`src/rtl/ifetch_prefetch_pkg.sv`:
```
// Shared definitions for the instruction prefetch unit.
//   RESET_PC_DEFAULT : fetch PC used when the top is not overridden.
//   NOP_INSTR        : canonical NOP (addi x0,x0,0), used by downstream
//                      flush/bubble logic when it has to fill an empty slot.
//   fetch_state_e    : RUN while every response is fresh, FLUSH while stale
//                      responses from before a redirect are still arriving.
package ifetch_prefetch_pkg;

  localparam logic [31:0] RESET_PC_DEFAULT = 32'h0000_0000;
  localparam logic [31:0] NOP_INSTR        = 32'h0000_0013;

  typedef enum logic {
    ST_RUN   = 1'b0,
    ST_FLUSH = 1'b1
  } fetch_state_e;

endpackage

```
`src/rtl/fetch_fifo.sv`:
```
// Parameterised synchronous FIFO with a synchronous clear.
//   clk, rst  : clock, asynchronous active-low reset
//   clear     : empties the FIFO; takes priority over push and pop
//   push      : write push_data (ignored when full unless popping too)
//   pop       : remove the head (ignored when empty)
//   head      : data at the head (storage resets to zero)
//   count     : current occupancy, 0..DEPTH
// DEPTH must be a power of two so the pointers wrap naturally.
module fetch_fifo #(
  parameter int unsigned WIDTH = 64,
  parameter int unsigned DEPTH = 4
) (
  input  logic                     clk,
  input  logic                     rst,
  input  logic                     clear,
  input  logic                     push,
  input  logic [WIDTH-1:0]         push_data,
  input  logic                     pop,
  output logic [WIDTH-1:0]         head,
  output logic [$clog2(DEPTH):0]   count
);

  localparam int unsigned AW = $clog2(DEPTH);
  localparam logic [AW-1:0] PTR_ONE  = AW'(1);
  localparam logic [AW:0]   CNT_ONE  = (AW+1)'(1);
  localparam logic [AW:0]   CNT_FULL = (AW+1)'(DEPTH);

  logic [WIDTH-1:0] mem [DEPTH];
  logic [AW-1:0]    wr_ptr;
  logic [AW-1:0]    rd_ptr;
  logic             push_en;
  logic             pop_en;

  assign pop_en  = pop && (count != '0);
  assign push_en = push && ((count != CNT_FULL) || pop_en);
  assign head    = mem[rd_ptr];

  always_ff @(posedge clk or negedge rst) begin
    if (!rst) begin
      for (int unsigned i = 0; i < DEPTH; i++) begin
        mem[AW'(i)] <= '0;
      end
      wr_ptr <= '0;
      rd_ptr <= '0;
      count  <= '0;
    end else if (clear) begin
      wr_ptr <= '0;
      rd_ptr <= '0;
      count  <= '0;
    end else begin
      if (push_en) begin
        mem[wr_ptr] <= push_data;
        wr_ptr      <= wr_ptr + PTR_ONE;
      end
      if (pop_en) begin
        rd_ptr <= rd_ptr + PTR_ONE;
      end
      case ({push_en, pop_en})
        2'b10:   count <= count + CNT_ONE;
        2'b01:   count <= count - CNT_ONE;
        default: count <= count;
      endcase
    end
  end

endmodule

```
`src/rtl/ifetch_prefetch.sv`:
```
// Instruction prefetch unit feeding the IF/ID register.
//   clk, rst        : clock, asynchronous active-low reset
//   imem_req_*      : in-order fetch requests (valid/ready), word-aligned addr
//   imem_rsp_*      : in-order responses, no backpressure
//   redirect_*      : EX redirect; flushes the buffer, later responses for
//                     requests issued before it are discarded
//   out_*           : buffered {pc, instr} head towards decode (valid/ready)
// Issue is throttled so that in-flight requests plus buffered entries never
// exceed DEPTH, which keeps both FIFOs and all counters from overflowing.
module ifetch_prefetch
  import ifetch_prefetch_pkg::*;
#(
  parameter int unsigned DEPTH    = 4,
  parameter logic [31:0] RESET_PC = RESET_PC_DEFAULT
) (
  input  logic        clk,
  input  logic        rst,
  output logic        imem_req_valid,
  output logic [31:0] imem_req_addr,
  input  logic        imem_req_ready,
  input  logic        imem_rsp_valid,
  input  logic [31:0] imem_rsp_data,
  input  logic        redirect_valid,
  input  logic [31:0] redirect_pc,
  output logic        out_valid,
  output logic [31:0] out_instr,
  output logic [31:0] out_pc,
  output logic [31:0] out_pc_plus4,
  input  logic        out_ready
);

  localparam int unsigned CW = $clog2(DEPTH) + 1;
  localparam logic [CW-1:0] CNT_ONE = CW'(1);
  localparam logic [CW:0]   OCC_MAX = (CW+1)'(DEPTH);

  fetch_state_e  state, state_next;
  logic [31:0]   fetch_pc;
  logic          issue_en;
  logic [CW-1:0] inflight;
  logic [CW-1:0] inflight_next;
  logic [CW-1:0] fifo_count;
  logic [CW-1:0] drop, drop_next;
  logic [CW:0]   occupancy;
  logic          req_fire;
  logic          rsp_drop;
  logic          rsp_keep;
  logic [31:0]   rsp_pc;
  logic [63:0]   out_head;
  logic          redirect_pc_unused;

  // Targets are word-aligned; the low bits carry no information.
  assign redirect_pc_unused = ^redirect_pc[1:0];

  assign occupancy      = {1'b0, inflight} + {1'b0, fifo_count};
  assign imem_req_valid = issue_en && (occupancy < OCC_MAX);
  assign imem_req_addr  = fetch_pc;
  assign req_fire       = imem_req_valid && imem_req_ready;

  assign rsp_drop = imem_rsp_valid && (state == ST_FLUSH);
  // A fresh response arriving with a redirect is discarded by the FIFO clear.
  assign rsp_keep = imem_rsp_valid && (state == ST_RUN);

  assign inflight_next = inflight + (req_fire ? CNT_ONE : '0)
                                  - (imem_rsp_valid ? CNT_ONE : '0);

  // The pc queue occupancy is the in-flight count; each response pops the
  // PC of the request it answers, so stale and fresh stay matched by order.
  fetch_fifo #(
    .WIDTH (32),
    .DEPTH (DEPTH)
  ) u_pc_queue (
    .clk       (clk),
    .rst       (rst),
    .clear     (1'b0),
    .push      (req_fire),
    .push_data (fetch_pc),
    .pop       (imem_rsp_valid),
    .head      (rsp_pc),
    .count     (inflight)
  );

  fetch_fifo #(
    .WIDTH (64),
    .DEPTH (DEPTH)
  ) u_out_fifo (
    .clk       (clk),
    .rst       (rst),
    .clear     (redirect_valid),
    .push      (rsp_keep),
    .push_data ({rsp_pc, imem_rsp_data}),
    .pop       (out_valid && out_ready),
    .head      (out_head),
    .count     (fifo_count)
  );

  assign out_valid    = (fifo_count != '0);
  assign out_pc       = out_head[63:32];
  assign out_instr    = out_head[31:0];
  assign out_pc_plus4 = out_pc + 32'd4;

  always_ff @(posedge clk or negedge rst) begin
    if (!rst) begin
      state    <= ST_RUN;
      drop     <= '0;
      fetch_pc <= RESET_PC;
      issue_en <= 1'b0;
    end else begin
      state    <= state_next;
      drop     <= drop_next;
      issue_en <= 1'b1;
      if (redirect_valid) begin
        fetch_pc <= {redirect_pc[31:2], 2'b00};
      end else if (req_fire) begin
        fetch_pc <= fetch_pc + 32'd4;
      end
    end
  end

  // Every request still outstanding after this cycle, including one accepted
  // in the redirect cycle itself, predates the redirect and is stale.
  always_comb begin
    state_next = state;
    drop_next  = drop;
    if (redirect_valid) begin
      drop_next = inflight_next;
    end else if (rsp_drop) begin
      drop_next = drop - CNT_ONE;
    end
    case (state)
      ST_RUN: begin
        if (redirect_valid && (drop_next != '0)) begin
          state_next = ST_FLUSH;
        end
      end
      ST_FLUSH: begin
        if (redirect_valid) begin
          state_next = (drop_next != '0) ? ST_FLUSH : ST_RUN;
        end else if (rsp_drop && (drop == CNT_ONE)) begin
          state_next = ST_RUN;
        end
      end
      default: state_next = ST_RUN;
    endcase
  end

endmodule
```
`config.mk`:
```
export PLATFORM = asap7
export DESIGN_NAME = ifetch_prefetch
export DESIGN_NICKNAME = d
export VERILOG_FILES = /design/src/rtl/ifetch_prefetch_pkg.sv /design/src/rtl/fetch_fifo.sv /design/src/rtl/ifetch_prefetch.sv
export SDC_FILE = /design/constraint.sdc
export NUM_CORES = 1
export LEC_CHECK = 0
export BUFFER_PORTS_ARGS = -buffer_cell BUFx2_ASAP7_75t_R
export CORE_ASPECT_RATIO = 1.75
export CORE_MARGIN = 1
export CORE_UTILIZATION = 61
export CORNER = TC
export DETAILED_ROUTE_END_ITERATION = 6
export PLACE_DENSITY = 0.81
export SYNTH_ARGS = -nofsm -noshare
export SYNTH_HDL_FRONTEND = slang
export SYNTH_SLANG_ARGS = --single-unit
```
`constraint.sdc`:
```
# times in ps, capacitances in fF
create_clock -name clk -period 480 [get_ports clk]
set_input_delay 96 -clock clk [delete_from_list [all_inputs] [get_ports clk]]
set_output_delay 96 -clock clk [all_outputs]
set_load 1 [all_outputs]
```
`asap7_excerpts/config.mk`:
```
# From asap7/config.mk (excerpt)
# The design's config.mk overrides what is set with ?=.
export DONT_USE_CELLS          = *x1p*_ASAP7* *xp*_ASAP7*
export DONT_USE_CELLS          += SDF* ICG*
export PLACE_DENSITY ?= 0.60
export MIN_ROUTING_LAYER       ?= M2
export MIN_CLK_ROUTING_LAYER   ?= M4
export MAX_ROUTING_LAYER       ?= M7
```
`asap7_excerpts/tech.lef`:
```
# From asap7/lef/asap7_tech_1x_201209.lef (excerpt)
LAYER M1
  TYPE ROUTING ;
  DIRECTION VERTICAL ;
  PITCH 0.036 ;
  WIDTH 0.018 ;
END M1
LAYER M2
  TYPE ROUTING ;
  DIRECTION HORIZONTAL ;
  WIDTH 0.018 ;
  PITCH 0.045 0.036 ;
END M2
LAYER M3
  TYPE ROUTING ;
  DIRECTION VERTICAL ;
  PITCH 0.036 ;
  WIDTH 0.018 ;
END M3
LAYER M4
  TYPE ROUTING ;
  DIRECTION HORIZONTAL ;
  PITCH 0.048 ;
  WIDTH 0.024 ;
END M4
LAYER M5
  TYPE ROUTING ;
  DIRECTION VERTICAL ;
  PITCH 0.048 ;
  WIDTH 0.024 ;
END M5
LAYER M6
  TYPE ROUTING ;
  DIRECTION HORIZONTAL ;
  PITCH 0.064 ;
  WIDTH 0.032 ;
END M6
LAYER M7
  TYPE ROUTING ;
  DIRECTION VERTICAL ;
  PITCH 0.064 ;
  WIDTH 0.032 ;
  TYPE ROUTING ;
  DIRECTION VERTICAL ;
END M7
# From asap7/lef/asap7sc7p5t_28_R_1x_220121a.lef (excerpt)
SITE asap7sc7p5t
  CLASS CORE ;
  SIZE 0.054 BY 0.270 ;
END asap7sc7p5t
```
`asap7_excerpts/setRC.tcl`:
```
# From asap7/setRC.tcl (excerpt)
# kohm/um and fF/um, for estimates until the routed wires are extracted.
set_layer_rc -layer M2 -resistance 4.62311E-02 -capacitance 1.84542E-01
set_layer_rc -layer M3 -resistance 3.63251E-02 -capacitance 1.53955E-01
set_layer_rc -layer M4 -resistance 2.03083E-02 -capacitance 1.89434E-01
set_layer_rc -layer M5 -resistance 1.93005E-02 -capacitance 1.71593E-01
set_layer_rc -layer M6 -resistance 1.18619E-02 -capacitance 1.76146E-01
set_layer_rc -layer M7 -resistance 1.25311E-02 -capacitance 1.47030E-01
set_wire_rc -signal -resistance 3.23151E-02 -capacitance 1.73323E-01
set_wire_rc -clock -resistance 5.13971E-02 -capacitance 1.44549E-01
```
`asap7_excerpts/cells.lib`:
```
/* Parts of the Liberty data used for synthesis and timing (excerpt, values as in the source).
   Cells: for some kinds of gate, the type with the most instances after synthesis. It also covers
   part of the worst setup path after layout. Some of that path's arcs have their delay table, with
   only the index points near the path's slews and loads. Of an arc's conditions, only those that
   set its delay on the path are kept. Units and nominal conditions, the same in each file, are
   given once. Other cells, attributes and tables are omitted. */
/* asap7/lib/NLDM/asap7sc7p5t_AO_RVT_TT_nldm_211120.lib.gz */
library (asap7sc7p5t_AO_RVT_TT_nldm_211120) {
  delay_model : table_lookup;
  capacitive_load_unit (1,ff);
  leakage_power_unit : "1pW";
  time_unit : "1ps";
  voltage_unit : "1V";
  input_threshold_pct_fall : 50;
  input_threshold_pct_rise : 50;
  nom_temperature : 25;
  nom_voltage : 0.7;
  output_threshold_pct_fall : 50;
  output_threshold_pct_rise : 50;
  slew_lower_threshold_pct_fall : 10;
  slew_lower_threshold_pct_rise : 10;
  slew_upper_threshold_pct_fall : 90;
  slew_upper_threshold_pct_rise : 90;
  operating_conditions (PVT_0P7V_25C) {
    process : 1;
    temperature : 25;
    voltage : 0.7;
  }
  cell (AO21x1_ASAP7_75t_R) {
    area : 0.08748;
    leakage_power () {
      value : 121.333;
    }
    pin (Y) {
      direction : output;
      function : "(A1 * A2) + (B)";
    }
    pin (A1) {
      direction : input;
      capacitance : 0.556025;
    }
    pin (A2) {
      direction : input;
      capacitance : 0.57002;
    }
    pin (B) {
      direction : input;
      capacitance : 0.570737;
    }
  }
}
/* asap7/lib/NLDM/asap7sc7p5t_INVBUF_RVT_TT_nldm_220122.lib.gz */
library (asap7sc7p5t_INVBUF_RVT_TT_nldm_211120) {
  lu_table_template (delay_template_7x7_x1) {
    variable_1 : input_net_transition;
    variable_2 : total_output_net_capacitance;
  }
  cell (BUFx4f_ASAP7_75t_R) {
    area : 0.11664;
    pin (Y) {
      direction : output;
      function : "A";
      timing () {
        related_pin : "A";
        timing_sense : positive_unate;
        timing_type : combinational;
        cell_rise (delay_template_7x7_x1) {
          index_1 ("10, 20, 40");
          index_2 ("5.76, 11.52");
          values ( \
            "21.4667, 27.5154", \
            "24.7324, 30.7449", \
            "29.9432, 36.0322" \
          );
        }
      }
    }
    pin (A) {
      direction : input;
      capacitance : 1.00419;
    }
  }
}
/* asap7/lib/NLDM/asap7sc7p5t_OA_RVT_TT_nldm_211120.lib.gz */
library (asap7sc7p5t_OA_RVT_TT_nldm_211120) {
  lu_table_template (delay_template_7x7_x1) {
    variable_1 : input_net_transition;
    variable_2 : total_output_net_capacitance;
  }
  cell (OA211x2_ASAP7_75t_R) {
    area : 0.11664;
    pin (Y) {
      direction : output;
      function : "(A1 * B * C) + (A2 * B * C)";
      timing () {
        related_pin : "A2";
        timing_sense : positive_unate;
        timing_type : combinational;
        cell_rise (delay_template_7x7_x1) {
          index_1 ("20, 40, 80");
          index_2 ("1.44, 2.88");
          values ( \
            "29.9906, 34.1595", \
            "35.6082, 39.7212", \
            "43.3734, 47.622" \
          );
        }
      }
    }
    pin (A1) {
      direction : input;
      capacitance : 0.488092;
    }
    pin (A2) {
      direction : input;
      capacitance : 0.516908;
    }
    pin (B) {
      direction : input;
      capacitance : 0.393812;
    }
    pin (C) {
      direction : input;
      capacitance : 0.404454;
    }
  }
  cell (OA21x2_ASAP7_75t_R) {
    area : 0.10206;
    leakage_power () {
      value : 177.822;
    }
    pin (Y) {
      direction : output;
      function : "(A1 * B) + (A2 * B)";
    }
    pin (A1) {
      direction : input;
      capacitance : 0.554684;
    }
    pin (A2) {
      direction : input;
      capacitance : 0.584891;
    }
    pin (B) {
      direction : input;
      capacitance : 0.572654;
    }
  }
}
/* asap7/lib/NLDM/asap7sc7p5t_SEQ_RVT_TT_nldm_220123.lib */
library (asap7sc7p5t_SEQ_RVT_TT_nldm_220123) {
  lu_table_template (delay_template_7x7) {
    variable_1 : input_net_transition;
    variable_2 : total_output_net_capacitance;
  }
  cell (DFFASRHQNx1_ASAP7_75t_R) {
    area : 0.37908;
    leakage_power () {
      value : 288.555;
    }
    pin (QN) {
      direction : output;
      function : "IQN";
      timing () {
        related_pin : "CLK";
        timing_sense : non_unate;
        timing_type : rising_edge;
        cell_rise (delay_template_7x7) {
          index_1 ("10, 20");
          index_2 ("0.72, 1.44");
          values ( \
            "53.0107, 58.1956", \
            "56.3661, 61.5683" \
          );
        }
      }
    }
    pin (CLK) {
      direction : input;
      capacitance : 0.462899;
    }
    pin (D) {
      direction : input;
      capacitance : 0.561679;
    }
    pin (RESETN) {
      direction : input;
      capacitance : 0.73979;
    }
    pin (SETN) {
      direction : input;
      capacitance : 1.07945;
    }
    ff (IQN,IQNN) {
      clear : "!SETN";
      clocked_on : "CLK";
      next_state : "!D";
      preset : "!RESETN";
    }
  }
}
/* asap7/lib/NLDM/asap7sc7p5t_SIMPLE_RVT_TT_nldm_211120.lib.gz */
library (asap7sc7p5t_SIMPLE_RVT_TT_nldm_211120) {
  lu_table_template (delay_template_7x7_x1) {
    variable_1 : input_net_transition;
    variable_2 : total_output_net_capacitance;
  }
  cell (AND5x1_ASAP7_75t_R) {
    area : 0.11664;
    pin (Y) {
      direction : output;
      function : "(A * B * C * D * E)";
      timing () {
        related_pin : "E";
        timing_sense : positive_unate;
        timing_type : combinational;
        cell_rise (delay_template_7x7_x1) {
          index_1 ("10, 20, 40");
          index_2 ("5.76, 11.52, 23.04");
          values ( \
            "61.6169, 85.1596, 130.832", \
            "63.2084, 86.7433, 132.407", \
            "65.7611, 89.3145, 134.986" \
          );
        }
      }
    }
    pin (A) {
      direction : input;
      capacitance : 0.515454;
    }
    pin (B) {
      direction : input;
      capacitance : 0.467662;
    }
    pin (C) {
      direction : input;
      capacitance : 0.466734;
    }
    pin (D) {
      direction : input;
      capacitance : 0.468173;
    }
    pin (E) {
      direction : input;
      capacitance : 0.505024;
    }
  }
  cell (NAND2x1_ASAP7_75t_R) {
    area : 0.08748;
    leakage_power () {
      value : 91.2355;
    }
    pin (Y) {
      direction : output;
      function : "(!A) + (!B)";
    }
    pin (A) {
      direction : input;
      capacitance : 0.990183;
    }
    pin (B) {
      direction : input;
      capacitance : 0.990331;
    }
  }
  cell (XOR2x2_ASAP7_75t_R) {
    area : 0.16038;
    pin (Y) {
      direction : output;
      function : "(A * !B) + (!A * B)";
      timing () {
        related_pin : "A";
        timing_sense : negative_unate;
        timing_type : combinational;
        when : "B";
        cell_fall (delay_template_7x7_x1) {
          index_1 ("10, 20");
          index_2 ("1.44, 2.88, 5.76");
          values ( \
            "27.7236, 30.7287, 35.8752", \
            "30.4971, 33.4898, 38.6542" \
          );
        }
      }
    }
    pin (A) {
      direction : input;
      capacitance : 0.920837;
    }
    pin (B) {
      direction : input;
      capacitance : 0.972031;
    }
  }
}
```
# ---- Cells and area after synthesis, for the excerpt's cell types
# lib_cell n area_um2
set synth_cells_by_type {}
lappend synth_cells_by_type {DFFASRHQNx1 417 158.076}
lappend synth_cells_by_type {AO21x1 321 28.081}
lappend synth_cells_by_type {NAND2x1 298 26.069}
lappend synth_cells_by_type {OA21x2 250 25.515}
lappend synth_cells_by_type {OA211x2 104 12.131}
lappend synth_cells_by_type {XOR2x2 20 3.208}
lappend synth_cells_by_type {AND5x1 1 0.117}
lappend synth_cells_by_type {BUFx4f 1 0.117}
lappend synth_cells_by_type {{other types (27)} 925 72.798}
lappend synth_cells_by_type {{all cells} 2337 326.111}

# ---- Cell delays on the worst setup path of the routed design
# Loads are pin plus wire capacitance. Wire resistance can move a delay away from a plain table lookup.
dict set report layout_path_start {
  path_type {reg2out}
  launch_clk_at_ps 90.0
}
# lib_cell arc edge_in_out input_wire_delay_ps in_slew_ps fanout load_cap_fF cell_delay_ps t_out_ps
set layout_arcs {}
lappend layout_arcs {DFFASRHQNx1 CLK->QN rise->rise 0.0 17.8 1 1.30 59.8 149.8}
lappend layout_arcs {BUFx6f A->Y rise->rise 0.1 24.8 5 11.85 27.2 177.2}
lappend layout_arcs {BUFx12f A->Y rise->rise 0.7 22.9 4 6.93 21.0 198.9}
lappend layout_arcs {BUFx4f A->Y rise->rise 0.9 11.3 5 6.78 22.3 222.0}
lappend layout_arcs {OA211x2 A2->Y rise->rise 0.7 20.2 2 1.48 30.1 252.8}
lappend layout_arcs {OA222x2 C1->Y rise->rise 0.2 14.7 1 1.81 36.9 289.9}
lappend layout_arcs {AND5x1 E->Y rise->rise 0.5 17.5 1 1.10 43.7 334.1}
lappend layout_arcs {AND4x2 C->Y rise->rise 0.1 19.5 6 5.92 50.2 384.5}
lappend layout_arcs {AND4x1 C->Y rise->rise 1.9 38.3 1 1.00 36.6 423.0}
lappend layout_arcs {XOR2x2 A->Y rise->fall 0.1 17.3 1 0.68 28.2 451.3}
lappend layout_arcs {BUFx3 A->Y fall->fall 0.0 9.2 1 1.23 17.7 469.0}
dict set report layout_path_end {
  arrival_time_ps 469.2
  t_required_ps 384.0
  setup_slack_ps -85.2
}

==> impl_metrics.json <==
{
  "via_count": 22700,
  "grt_use_total_pct": 12.8,
  "dr.pass1.iters": 4,
  "htree_levels": 1,
  "seqCellArea_um2": 158,
  "setup_ws_ps": -85.2,
  "ys_warn_count": 1,
  "cp_max_fo": 6,
  "stdcell_area_um2": 372,
  "slew_viol_final": 0,
  "die_h_um": 32.6,
  "yosysSeqAreaShare_pct": 48.5,
  "dieArea_um2": 635,
  "final_antenna_net_count": 0,
  "synth_common_cells": "417 x DFFASRHQNx1, 321 x AO21x1, 298 x NAND2x1",
  "globalRouteOverflowTotal": 0,
  "grt_pass1_vias": 21000,
  "grt_pass1_wl_um": 10700,
  "hold_ws_ps": 15.4,
  "min_period_over_period_pct": 118,
  "stdcell_count": 3108,
  "setup_viol": 26,
  "wire_per_inst_um": 2.21,
  "layout_min_cycle_time_ps": 565,
  "dp_cells": 3058,
  "timing.fmax_mhz": 1770,
  "num_rows": 112,
  "insertion_delay_ps": 92,
  "syn_avg_cell_area_um2": 0.140,
  "yosysTopAreaCellShare_pct": 48.5,
  "slew_headroom_pct": 30.8,
  "clkSinkCount": 417,
  "rr_startpoint": "imem_req_addr[5]$_DFFE_PN0P_",
  "area_growth_pct": 14.2,
  "utilization_pct": 70.6,
  "die_w_um": 19.5,
  "start_util_pct": 61.8,
  "ys_types": 35,
  "leakagePower_nw": 286,
  "max_slew.worst_pin.slew_ps": 221,
  "setup_tns_ps": -1666,
  "drv_cap": 0,
  "coreArea_um2": 527,
  "rr_worst_depth": 7,
  "violations": "negative setup slack",
  "grt_max_degree": 90,
  "cts_tree": "done",
  "hpwl_um": 4520,
  "synth_area_um2": 326,
  "clkSlewWorstSetupHoldPaths_ps": 19,
  "place_congestion": 0.575,
  "io-pin-count": 200,
  "critPathKind": "flip-flop to output port",
  "ys_ff_latch": 417,
  "crit_path_start": "u_out_fifo.rd_ptr[1]$_DFFE_PN0P_",
  "end_kind": "output port",
  "ir_drop_v": 0.00424,
  "vias_per_cell": 7.29,
  "cts.path.max_buffers": 3,
  "post-synth-top-area-cell": "DFFASRHQNx1",
  "io_buffers": 191,
  "routed_wl_um": 6880,
  "preCtsSetupSlack_ps": -15.1,
  "ys.flop_type": "DFFASRHQNx1",
  "synth.area.top_cells": "DFFASRHQNx1 48%, AO21x1 8.6%, NAND2x1 8.0%, OA21x2 7.8%, NOR2x1 4.5%",
  "fin_nets": 2946,
  "finalPower_mw": 4.81,
  "multiInputGateArea_um2": 143,
  "post-synth-top-count-cell": "DFFASRHQNx1",
  "power.density_nw_per_um2": 12900,
  "cts_inserted_buffers": 20,
  "cp.required_ps": 384,
  "status": "complete, but fails checks",
  "first_iter_violations": 629,
  "critPathArrivalTime_ps": 469,
  "drive_gt1_share_pct": 31.2,
  "hold_viol_final": 0,
  "crit_path_start_kind": "flip-flop",
  "dpl-instance-area_um2": 359,
  "synth_cells": 2337,
  "antennaDiodeCount": 0,
  "r2r_slack_ps": 55,
  "rsz0062_at_grt": "true",
  "skew_ps": 10.0,
  "hold_class": "input port to async pin",
  "drcViolationCount": 0,
  "cts_root_buffer": "BUFx8",
  "async_flop_share_pct": 100,
  "num-fill-cells": 2667
}
-- final timing paths --
check | to
setup reg to reg | imem_req_addr[18]$_DFFE_PN0P_
setup / recovery | out_pc_plus4[30]
hold reg to reg | u_out_fifo.mem[5]$_DFFE_PN0P_
min in group clk | imem_req_addr[19]$_DFFE_PN0P_
hold / removal | u_out_fifo.mem[217]$_DFFE_PN0P_
max in group asynchronous | u_pc_queue.mem[106]$_DFFE_PN0P_
-- registers in the layout (all words and copies together), names as in the netlist --
name and flops:
u_out_fifo.mem 248, u_pc_queue.mem 120, imem_req_addr 30, drop 3, u_out_fifo.count 3, u_pc_queue.count 3
u_out_fifo.rd_ptr 2, u_out_fifo.wr_ptr 2, u_pc_queue.rd_ptr 2, u_pc_queue.wr_ptr 2, issue_en 1, state 1
-- power by group --
group	leakage, nW	internal, mW	switching (mW)
clock	11.9	0.331	0.332
combinational	199	1.38	1.16
sequential	75.4	1.39	0.218
total	286	3.10	1.71
-- layout make-up --
| class | count | area share, % |
|---|---|---|
| sequential | 417 | 42.5 |
| clock inverter | 2 | 0.0392 |
| multi-input combinational | 1483 | 38.5 |
| tie | 424 | 4.98 |
| clock buffer | 29 | 2.04 |
| timing repair buffer | 297 | 7.48 |
| tap | 224 | 1.75 |
| inverter | 232 | 2.74 |
-- metal layers --
| metal | up-vias | track usage, % | routed length, um |
|---|---|---|---|
| M1 | 8199 | - | - |
| M2 | 12700 | 28.7 | 2180 |
| M3 | 1651 | 29.4 | 3770 |
| M4 | 95 | 2.03 | 815 |
| M5 | 0 | 1.73 | 111 |
| M6 | 0 | 0 | 0 |
| M7 | - | 0 | 0 |
-- cells by family (layout without fill, tap and decap cells) --
group,after synthesis,in the layout,share of synthesized area [%]
adder cells (fa/ha/maj),1,1,0.0626
AND/OR/NAND/NOR,722,722,19.5
XOR/XNOR,59,59,2.91
AO/OA/AOI/OAI,701,701,21.2
other,2,424,0.0268
buffers and inverters,435,560,7.81
flip-flops,417,417,48.5
-- repair_timing --
| item | in CTS | in global routing |
|---|---|---|
| pin swaps | 22 | 6 |
| setup endpoints to repair | 59 | 57 |
| gates resized for setup | 63 | 14 |
| gates cloned | 9 | 3 |
| hold buffers | 0 | 1 |
| hold endpoints to repair | 0 | 5 |
| setup buffers | 5 | 1 |
-- critical path, cell delays in order, from the launching register on --
cell and delay, ps:
DFFASRHQNx1 60, BUFx6f 27, BUFx12f 21, BUFx4f 22
OA211x2 30, OA222x2 37, AND5x1 44, AND4x2 50
AND4x1 37, XOR2x2 28, BUFx3 18
-- cells in the final DEF, fill, tap and decap left out, types with 3 or more instances in the layout --
master	count
TIEHIx1	418
DFFASRHQNx1	417
AO21x1	320
NAND2x1	295
OA21x2	250
INVx1	230
BUFx2	189
NOR2x1	167
OA211x2	104
AND2x2	98
OR3x1	63
BUFx3	62
OR2x2	40
XNOR2x2	38
AND3x1	24
XOR2x2	20
BUFx6f	20
BUFx16f	19
BUFx12f	14
AND4x1	10
AOI21x1	9
OAI21x1	8
OR4x1	7
BUFx8	7
BUFx10	7
AND3x4	6
TIELOx1	6
BUFx4f	6
OR5x1	5
OA222x2	4
INVx3	3
NAND2x2	3
Note: power is estimated with default switching activity, not from simulation.
